===== src/rtl/branch_predictor_table_if.sv =====
// Branch predictor port bundle: resolved-branch updates, fetch lookups and
// registered predictions. The master is the pipeline, the slave the table.
interface branch_predictor_table_if;
    logic        br_valid;
    logic [31:0] br_pc;
    logic [31:0] br_target_pc;
    logic        br_taken;
    logic        br_is_branch;
    logic        br_is_call;
    logic        br_is_return;
    logic        fetch_valid;
    logic [31:0] fetch_pc;
    logic        pred_valid;
    logic        pred_hit;
    logic        pred_taken;
    logic        pred_is_call;
    logic        pred_is_return;
    logic [31:0] pred_target;

    modport master (
        output br_valid, br_pc, br_target_pc, br_taken,
               br_is_branch, br_is_call, br_is_return,
               fetch_valid, fetch_pc,
        input  pred_valid, pred_hit, pred_taken, pred_is_call,
               pred_is_return, pred_target
    );

    modport slave (
        input  br_valid, br_pc, br_target_pc, br_taken,
               br_is_branch, br_is_call, br_is_return,
               fetch_valid, fetch_pc,
        output pred_valid, pred_hit, pred_taken, pred_is_call,
               pred_is_return, pred_target
    );
endinterface


===== src/rtl/branch_predictor_table.sv =====
// Direct-mapped branch target table with 2-bit saturating counters.
// Lookups are registered and read the pre-update state; a flush runs a
// one-index-per-cycle invalidation sweep during which the table is inert.
module branch_predictor_table #(
    parameter int ENTRIES = 64,
    parameter int TAG_W   = 12
) (
    input  logic                      clk,
    input  logic                      rst,
    branch_predictor_table_if.slave   bp,
    input  logic                      bp_flush,
    output logic                      bp_busy
);
    localparam int IDX_W = $clog2(ENTRIES);
    localparam logic [IDX_W-1:0] LAST_IDX = IDX_W'(ENTRIES - 1);

    typedef enum logic {READY, CLEAR} state_e;

    state_e           state_q;
    logic [IDX_W-1:0] clr_idx_q;

    // valid and counters are reset; payload fields are only visible behind valid
    logic [ENTRIES-1:0] valid_q;
    logic [1:0]         ctr_q [ENTRIES];
    logic [TAG_W-1:0]   tag_q [ENTRIES];
    logic [31:0]        tgt_q [ENTRIES];
    logic [2:0]         cls_q [ENTRIES];   // {is_return, is_call, is_branch}

    logic        pred_valid_q, pred_hit_q, pred_taken_q;
    logic        pred_call_q, pred_ret_q;
    logic [31:0] pred_tgt_q;

    logic [IDX_W-1:0] f_idx, u_idx, clr_cur;
    logic [TAG_W-1:0] f_tag, u_tag;
    logic             f_hit, u_hit, upd_en, alloc, wr_fields;
    logic [1:0]       ctr_d;
    logic             unused;

    // pc[1:0] and bits above the tag never take part in indexing or matching
    assign unused = ^{bp.fetch_pc, bp.br_pc};

    assign f_idx = bp.fetch_pc[IDX_W+1:2];
    assign f_tag = bp.fetch_pc[IDX_W+2 +: TAG_W];
    assign u_idx = bp.br_pc[IDX_W+1:2];
    assign u_tag = bp.br_pc[IDX_W+2 +: TAG_W];

    assign f_hit     = (state_q == READY) && valid_q[f_idx] && (tag_q[f_idx] == f_tag);
    assign u_hit     = valid_q[u_idx] && (tag_q[u_idx] == u_tag);
    assign upd_en    = bp.br_valid && (state_q == READY);
    assign alloc     = upd_en && !u_hit && bp.br_taken;
    assign wr_fields = upd_en && bp.br_taken;

    // A flush seen mid-sweep restarts at index 0 in that same cycle
    assign clr_cur = bp_flush ? '0 : clr_idx_q;
    assign bp_busy = (state_q == CLEAR);

    // Next counter value: fresh allocations start weakly taken
    always_comb begin
        ctr_d = 2'd2;
        if (u_hit) begin
            if (bp.br_taken) ctr_d = (ctr_q[u_idx] == 2'd3) ? 2'd3 : ctr_q[u_idx] + 2'd1;
            else             ctr_d = (ctr_q[u_idx] == 2'd0) ? 2'd0 : ctr_q[u_idx] - 2'd1;
        end
    end

    // READY/CLEAR sweep controller
    always_ff @(posedge clk or negedge rst) begin
        if (!rst) begin
            state_q   <= READY;
            clr_idx_q <= '0;
        end else begin
            case (state_q)
                READY: if (bp_flush) begin
                    state_q   <= CLEAR;
                    clr_idx_q <= '0;
                end
                CLEAR: if (clr_cur == LAST_IDX) begin
                    state_q   <= READY;
                    clr_idx_q <= '0;
                end else begin
                    clr_idx_q <= clr_cur + 1'b1;
                end
                default: state_q <= READY;
            endcase
        end
    end

    // Valid bits and counters: sweep invalidation, allocation, training
    always_ff @(posedge clk or negedge rst) begin
        if (!rst) begin
            valid_q <= '0;
            for (int i = 0; i < ENTRIES; i++) ctr_q[i] <= 2'd0;
        end else begin
            if (state_q == CLEAR)  valid_q[clr_cur] <= 1'b0;
            else if (alloc)        valid_q[u_idx]   <= 1'b1;
            if (u_hit && upd_en || alloc) ctr_q[u_idx] <= ctr_d;
        end
    end

    // Payload storage: target/class refresh on any taken update, tag on allocate
    always_ff @(posedge clk) begin
        if (wr_fields) begin
            tgt_q[u_idx] <= bp.br_target_pc;
            cls_q[u_idx] <= {bp.br_is_return, bp.br_is_call, bp.br_is_branch};
            if (alloc) tag_q[u_idx] <= u_tag;
        end
    end

    // Registered prediction from the pre-update table contents
    always_ff @(posedge clk or negedge rst) begin
        if (!rst) begin
            pred_valid_q <= 1'b0;
            pred_hit_q   <= 1'b0;
            pred_taken_q <= 1'b0;
            pred_call_q  <= 1'b0;
            pred_ret_q   <= 1'b0;
            pred_tgt_q   <= '0;
        end else begin
            pred_valid_q <= bp.fetch_valid;
            pred_hit_q   <= f_hit;
            pred_taken_q <= f_hit && (ctr_q[f_idx][1] || !cls_q[f_idx][0]);
            pred_call_q  <= f_hit && cls_q[f_idx][1];
            pred_ret_q   <= f_hit && cls_q[f_idx][2];
            pred_tgt_q   <= f_hit ? tgt_q[f_idx] : 32'd0;
        end
    end

    assign bp.pred_valid     = pred_valid_q;
    assign bp.pred_hit       = pred_hit_q;
    assign bp.pred_taken     = pred_taken_q;
    assign bp.pred_is_call   = pred_call_q;
    assign bp.pred_is_return = pred_ret_q;
    assign bp.pred_target    = pred_tgt_q;
endmodule

===== src/flat_wrapper.sv =====
// flat-port wrapper written by rule: the top's interface ports become plain ports
module branch_predictor_table_flat 
#(
    parameter int ENTRIES = 64,
    parameter int TAG_W   = 12
)
  (clk, rst, bp_flush, bp_busy, bp_br_valid, bp_br_pc, bp_br_target_pc, bp_br_taken, bp_br_is_branch, bp_br_is_call, bp_br_is_return, bp_fetch_valid, bp_fetch_pc, bp_pred_valid, bp_pred_hit, bp_pred_taken, bp_pred_is_call, bp_pred_is_return, bp_pred_target);
  branch_predictor_table_if bp_i ();
  input  logic clk;
  input  logic rst;
  input  logic bp_flush;
  output logic bp_busy;
  input wire logic [$bits(bp_i.br_valid)-1:0] bp_br_valid;
  input wire logic [$bits(bp_i.br_pc)-1:0] bp_br_pc;
  input wire logic [$bits(bp_i.br_target_pc)-1:0] bp_br_target_pc;
  input wire logic [$bits(bp_i.br_taken)-1:0] bp_br_taken;
  input wire logic [$bits(bp_i.br_is_branch)-1:0] bp_br_is_branch;
  input wire logic [$bits(bp_i.br_is_call)-1:0] bp_br_is_call;
  input wire logic [$bits(bp_i.br_is_return)-1:0] bp_br_is_return;
  input wire logic [$bits(bp_i.fetch_valid)-1:0] bp_fetch_valid;
  input wire logic [$bits(bp_i.fetch_pc)-1:0] bp_fetch_pc;
  output wire logic [$bits(bp_i.pred_valid)-1:0] bp_pred_valid;
  output wire logic [$bits(bp_i.pred_hit)-1:0] bp_pred_hit;
  output wire logic [$bits(bp_i.pred_taken)-1:0] bp_pred_taken;
  output wire logic [$bits(bp_i.pred_is_call)-1:0] bp_pred_is_call;
  output wire logic [$bits(bp_i.pred_is_return)-1:0] bp_pred_is_return;
  output wire logic [$bits(bp_i.pred_target)-1:0] bp_pred_target;
  assign bp_i.br_valid = bp_br_valid;
  assign bp_i.br_pc = bp_br_pc;
  assign bp_i.br_target_pc = bp_br_target_pc;
  assign bp_i.br_taken = bp_br_taken;
  assign bp_i.br_is_branch = bp_br_is_branch;
  assign bp_i.br_is_call = bp_br_is_call;
  assign bp_i.br_is_return = bp_br_is_return;
  assign bp_i.fetch_valid = bp_fetch_valid;
  assign bp_i.fetch_pc = bp_fetch_pc;
  assign bp_pred_valid = bp_i.pred_valid;
  assign bp_pred_hit = bp_i.pred_hit;
  assign bp_pred_taken = bp_i.pred_taken;
  assign bp_pred_is_call = bp_i.pred_is_call;
  assign bp_pred_is_return = bp_i.pred_is_return;
  assign bp_pred_target = bp_i.pred_target;
  branch_predictor_table #(.ENTRIES(ENTRIES), .TAG_W(TAG_W)) u_core (.clk(clk), .rst(rst), .bp(bp_i), .bp_flush(bp_flush), .bp_busy(bp_busy));
endmodule

===== config.mk =====
export PLATFORM = asap7
export DESIGN_NAME = branch_predictor_table_flat
export DESIGN_NICKNAME = d
export VERILOG_FILES = /design/src/rtl/branch_predictor_table_if.sv /design/src/rtl/branch_predictor_table.sv /design/src/flat_wrapper.sv
export SDC_FILE = /design/constraint.sdc
export NUM_CORES = 2
export LEC_CHECK = 0
export BUFFER_PORTS_ARGS = -buffer_cell BUFx3_ASAP7_75t_R
export CAP_MARGIN = 10
export CORE_UTILIZATION = 55
export CORNER = BC
export DETAILED_ROUTE_END_ITERATION = 10
export GPL_ROUTABILITY_DRIVEN = 0
export PLACE_DENSITY = 0.76
export SYNTH_ARGS = -nofsm -noshare
export SYNTH_HDL_FRONTEND = slang
export SYNTH_SLANG_ARGS = --single-unit

===== constraint.sdc =====
# times in ps, capacitances in fF
create_clock -name clk -period 340 [get_ports clk]
set_input_delay 0 -clock clk [delete_from_list [all_inputs] [get_ports clk]]
set_output_delay 0 -clock clk [all_outputs]
set_load 2 [all_outputs]

Word-level counts from Yosys, hierarchy flattened
Memories as Yosys holds them, arrays and structs flattened.
Cells that the tools add are included.
Widths: inputs -> output; s select.
Word-level totals
  bits in registers: 236
  bits in latches: 0
  bits in writable memories: 3008
  bits in read-only memories: 0
  output and inout port bits: 38
  logic and storage cells: 152
  memories kept: 3
Cells by class
  $add $sub $neg: 3
  multipliers: 0
  divide/modulo/power cells: 0
  magnitude comparators: 8
  eq/ne operators: 4
  shift operators: 0
  mux-type cells: 35
  bitwise gates (word level): 6
  reductions and logical operators: 20
Memory list
  u_core.tgt_q: depth 64, width 32, read ports 1, clocked after memory_dff 0, write ports 1, RTL line branch_predictor_table.sv:26  | logic [31:0] tgt_q [ENTRIES];
  u_core.tag_q: depth 64, width 12, read ports 2, clocked after memory_dff 0, write ports 1, RTL line branch_predictor_table.sv:25  | logic [TAG_W-1:0] tag_q [ENTRIES];
  u_core.cls_q: depth 64, width 3, read ports 1, clocked after memory_dff 0, write ports 1, RTL line branch_predictor_table.sv:27  | logic [2:0] cls_q [ENTRIES];
Operators by type and width (count)
  $bwmux 128: 1
  $mux 64: 2
  $and 64x64->64: 1
  $not 64->64: 1
  $or 64x64->64: 1
  $mux 32: 1
  $bmux 2 s6: 2
  $eq 12x12->1: 2
  $lt 6x7->1 const B: 3
  $mux 2: 9
  $ge 7x7->1 const B: 2
  $logic_and 1x1->1: 14
  $not 6->7: 2
  $bmux 1 s6: 2
  $demux 1 s6: 2
  $demux 2 s6: 1
  $ge 6x1->1 const B: 2
  $mux 6: 2
  $pmux 6 s2: 1
  $mux 1: 11
  $lt 7x1->1 const B: 1
  $add 6x1->6 const B: 1
  $eq 6x6->1 const B: 1
  $add 2x1->2 const B: 1
  8 further kinds: 10

Logic depth before layout (Yosys ltp)
  depth after elaboration: 9
  depth in mapped cells: 19
  gate-level depth less buffers: 11

Worst setup path after synthesis
OpenSTA, ideal clock, no wires.
  kind: input -> register
  start point: in bp_br_pc[3]
  end point: mem u_core.tag_q[23][10]
  data arrival time: 350.3 ps
  data required time: 325.0 ps
  path slack: -25.3 ps
  stages: 17
  buffers on the path: 8
  path through: BUFx6f BUFx4f BUFx3 BUFx2 OA211x2 OR4x1 OR5x1 NOR2x1 XNOR2x2 OR4x1 OR4x1 BUFx4f BUFx12f BUFx12f NAND2x2 BUFx4f AO21x2
On the way
  cells in the longest elaborated chain, start to end: 9
RTL lines
  from (decl): RTL line flat_wrapper.sv:14  | input wire logic [$bits(bp_i.br_pc)-1:0] bp_br_pc;
  $mem_v2 64x12 or $bmux 1 s6 (tied branches)
  $eq 12x12->1 or $mux 1 (tied branches): RTL line branch_predictor_table.sv:48  | assign u_hit = valid_q[u_idx] && (tag_q[u_idx] == u_tag);
  $logic_and 1x1->1: RTL line branch_predictor_table.sv:48
  $logic_not 1->1: RTL line branch_predictor_table.sv:50  | assign alloc = upd_en && !u_hit && bp.br_taken;
  $logic_and 1x1->1 (2 in series): RTL line branch_predictor_table.sv:50
  $mux 1: RTL line branch_predictor_table.sv:105  | if (alloc) tag_q[u_idx] <= u_tag;
  $mux 1: RTL line branch_predictor_table.sv:102  | if (wr_fields) begin
  $mux 1 (implied by the code): RTL line branch_predictor_table.sv:105
  to (decl): RTL line branch_predictor_table.sv:25
Parallel ways exist; a longest one is shown, timed or not. The select of a mux whose other input is x is not followed.

==> summary.md <==
| Metric | Value |
|---|---|
| CTS Buf Count | `170` |
| Number of global-route vias before repair | `159000` |
| Final wirelength | `72700 um` |
| Clock Sinks | `3244` |
| Final Total Pwr | `30.6 mW` |
| Outcome | `complete, but fails checks` |
| DR iter-0 viols | `5578` |
| Core Area | `4310 um^2` |
| Die W | `67.7 um` |
| Antenna viol nets, final | `0` |
| Reg power frac | `46.5%` |
| Layout Area Growth over Synthesis | `9.05%` |
| Final hold vios | `0` |
| Unrepaired setup endpoints after global routing | `true` |
| Global router's overall resource usage | `18.2%` |
| Sw Share | `23.4%` |
| Worst slew pin tran | `325 ps` |
| Largest net degree at the start of global routing | `101` |
| M3 wire length | `33400 um` |
| Yosys warning count | `1` |
| IO Pins | `143` |
| Fin crit period | `400 ps` |
| Share of cells above drive strength 1 | `29.3%` |
| Fill cells | `21700` |
| DR WL/cell | `3.44 um` |
| Critical path arrival | `489 ps` |
| Sequential share of the synthesized area | `40.7%` |
| Failing checks | `slew limit, setup timing` |
| Worst path required time | `429 ps` |
| M4 wire len | `14400 um` |
| Top layer reached by signal wires | `M7` |
| Fin crit share | `118%` |
| Fmax | `2500 MHz` |
| Combinational share of power | `9.5%` |
| CP Max Fanout | `17` |
| Yosys reg bits | `3244` |
| Critical path class | `reg -> reg` |
| Total power per unit cell area | `11800 nW/um^2` |
| Slew headroom | `-1.63%` |
| First-pass DRT Iterations | `6` |
| First-pass GRT wire length | `102000 um` |
| Htree depth | `4` |
| Initial Util | `55.1%` |
| Detailed-route DRC error count | `0` |
| GRT overflow | `0` |
| Hold Crit Class | `in -> reg` |
| Pre-CTS WS | `-100 ps` |
| Worst skew pair latency | `110 ps` |
| Clock network fraction of total power | `44.0%` |
| PortBufs | `114` |
| Fin worst setup slack | `-59.7 ps` |
| Root Driver | `BUFx16f` |
| Reg clk slew, reported paths | `19 ps` |
| Die ar. | `4580 um^2` |
| Synth Instances | `19500` |
| Fraction of registers with async set/reset | `7.27%` |
| Peak supply drop | `0.00834 V` |
| Mapped Avg Cell Area | `0.122 um^2` |
| Mean number of vias per cell | `8.95` |
| Final Skew | `13.4 ps` |
| Final Max Tran Viols | `14` |
| Crit end category | `flop` |
| Worst Setup Start Kind | `flop` |
| DP HPWL | `47300 um` |
| Core Util, Final | `60.1%` |
| Row cnt | `243` |
| M2 Wirelength | `21800 um` |
| Die Y | `67.7 um` |
| Vias after detailed routing | `189000` |
| Placed cell count | `20300` |
| Nets@finish | `20400` |
| Clk buf depth | `4` |
| Final hold slack | `18.0 ps` |
| Internal | `23.4 mW` |
| Setup violators final | `1047` |
| MaxCap Viol Count | `0` |
| Leak | `1910 nW` |
| CTS tree | `done` |
| Net switching power | `7.15 mW` |
| Post-layout instance count excluding filler cells | `21100` |
| Synth Flop Type | `DFFHQNx1` |
| Distinct cell type count after synthesis | `51` |
| Ant. Diodes | `0` |
| Syn Std Cell Area | `2370 um^2` |
==> critical path: stages, from the launching register on <==
cell and delay, ps:
DFFHQNx1 42, NAND2x1 7, OA211x2 26, OA211x2 22, OR4x1 30, OR5x1 39
NOR2x1 12, XNOR2x2 28, OR4x1 23, OR4x2 40, BUFx12f 19, BUFx12f 18
NOR2x2 18, BUFx6f 20, AO22x1 20
==> layer usage <==
layer | vias to the layer above | track usage [%]
M1 | 66800 | -
M5 | 166 | 4.26
M6 | 24 | 0.0870
M3 | 18900 | 35.7
M2 | 101000 | 41.2
M4 | 1997 | 8.01
M7 | - | 0.239
==> placed cells by master, fill, tap and decap left out, drive strengths merged, types with 236 or more instances in the layout <==
| cell type | n |
|---|---|
| AND2 | 1222 |
| AND3 | 1141 |
| AO21 | 4423 |
| BUF | 2669 |
| DFFASRHQN | 236 |
| DFFHQN | 3008 |
| INV | 1566 |
| NAND2 | 1221 |
| NOR2 | 1703 |
| OA21 | 355 |
| OA211 | 1259 |
| OR3 | 580 |
| TIEHI | 236 |
==> power by group through the flow <==
stage               sequential (mW)  combinational [mW]  clock [mW]
floorplan                      14.7                2.13           0
global placement               14.7                2.70           0
detailed placement             14.7                2.71           0
CTS                            14.2                2.83        13.3
global route                   14.2                2.96        13.7
finish                         14.2                2.92        13.5
==> layout make-up <==
| cell class | count | area [um^2] | share of cell area [%] |
|---|---|---|---|
| repair buffers | 2394 | 237 | 9.14 |
| clock buffers | 275 | 91.9 | 3.55 |
| well taps | 731 | 21.3 | 0.823 |
| flip-flops and latches | 3244 | 967 | 37.3 |
| tie cells | 236 | 10.3 | 0.399 |
| multi-input cells | 12700 | 1190 | 46.0 |
| clock inverters | 33 | 4.17 | 0.161 |
| inverters | 1538 | 67.6 | 2.61 |
==> cells in the mapped netlist (23+ instances only) <==
cell	instances	area, um^2
DFFASRHQNx1	236	89.5
OR3x1	580	50.7
AOI21x1	67	7.81
OR4x1	52	5.31
BUFx3	126	11.0
AOI211x1	30	5.25
AND2x2	1222	107
NAND2x2	32	4.67
INVx1	1535	67.1
OA21x2	355	36.2
OAI21x1	76	8.86
AO21x1	4270	374
AO32x1	92	10.7
AND4x1	35	3.57
BUFx2	1826	133
BUFx4f	28	3.27
AOI22x1	119	17.4
OAI22x1	24	3.50
DFFHQNx1	3008	877
OR2x2	94	8.22
NOR2x1	1699	149
NAND2x1	1184	104
AND3x1	1141	99.8
BUFx6f	23	3.35
AO21x2	153	15.6
AO22x1	65	8.53
OA211x2	1259	147
AO221x1	49	7.14
==> cell families (layout without fill, tap and decap cells) <==
family / Yosys count / after routing / synth area share [%]
xor gates and xnor gates: 23 / 23 / 0.156
and+or+nand+nor: 6058 / 6063 / 22.5
buffers and inverters: 3547 / 4240 / 9.25
other: 1 / 236 / 0.00184
DFF: 3244 / 3244 / 40.7
adders and majority gates: 2 / 2 / 0.0111
AOI/OAI and AO/OA: 6605 / 6605 / 27.4
==> stage by stage <==
step	TNS, ps	cell area (um^2)
floorplan	-2856	2390
global placement	-91104	2440
detailed placement	-86937	2440
CTS	-36362	2580
global route	-48299	2590
finish	-48624	2590
==> sequential cells by signal (all words and copies together), names as in the netlist, 6 cells and up <==
register               flops
u_core.clr_idx_q           6
u_core.valid_q            64
u_core.ctr_q             128
u_core.tag_q             768
u_core.bp.pred_target     32
u_core.tgt_q            2048
u_core.cls_q             192
==> timing repair <==
action | CTS | global route
endpoints found under the setup margin | 994 | 1031
hold buffers | 438 | 1
pin swaps | 37 | 22
cloned | 12 | 12
setup buffers | 71 | 10
hold endpoints to repair | 3480 | 1
==> final timing paths <==
kind / start / endpoint / slack [ps] / cells past startpoint
max: u_core.tag_q[25][0]$_DFFE_PP_ / u_core.ctr_q[82]$_DFFE_PN0P_ / -60 / 14
min: bp_br_target_pc[13] / u_core.tgt_q[19][13]$_DFFE_PP_ / 18 / 9
max reg2reg: u_core.tag_q[25][0]$_DFFE_PP_ / u_core.ctr_q[82]$_DFFE_PN0P_ / -60 / 14
min reg2reg: u_core.ctr_q[99]$_DFFE_PN0P_ / u_core.ctr_q[99]$_DFFE_PN0P_ / 39 / 1
max in group asynchronous: rst / u_core.valid_q[9]$_DFFE_PN0P_ / 225 / 10
min in group asynchronous: rst / u_core.ctr_q[105]$_DFFE_PN0P_ / 29 / 10
(Power assumes the default switching activity.)
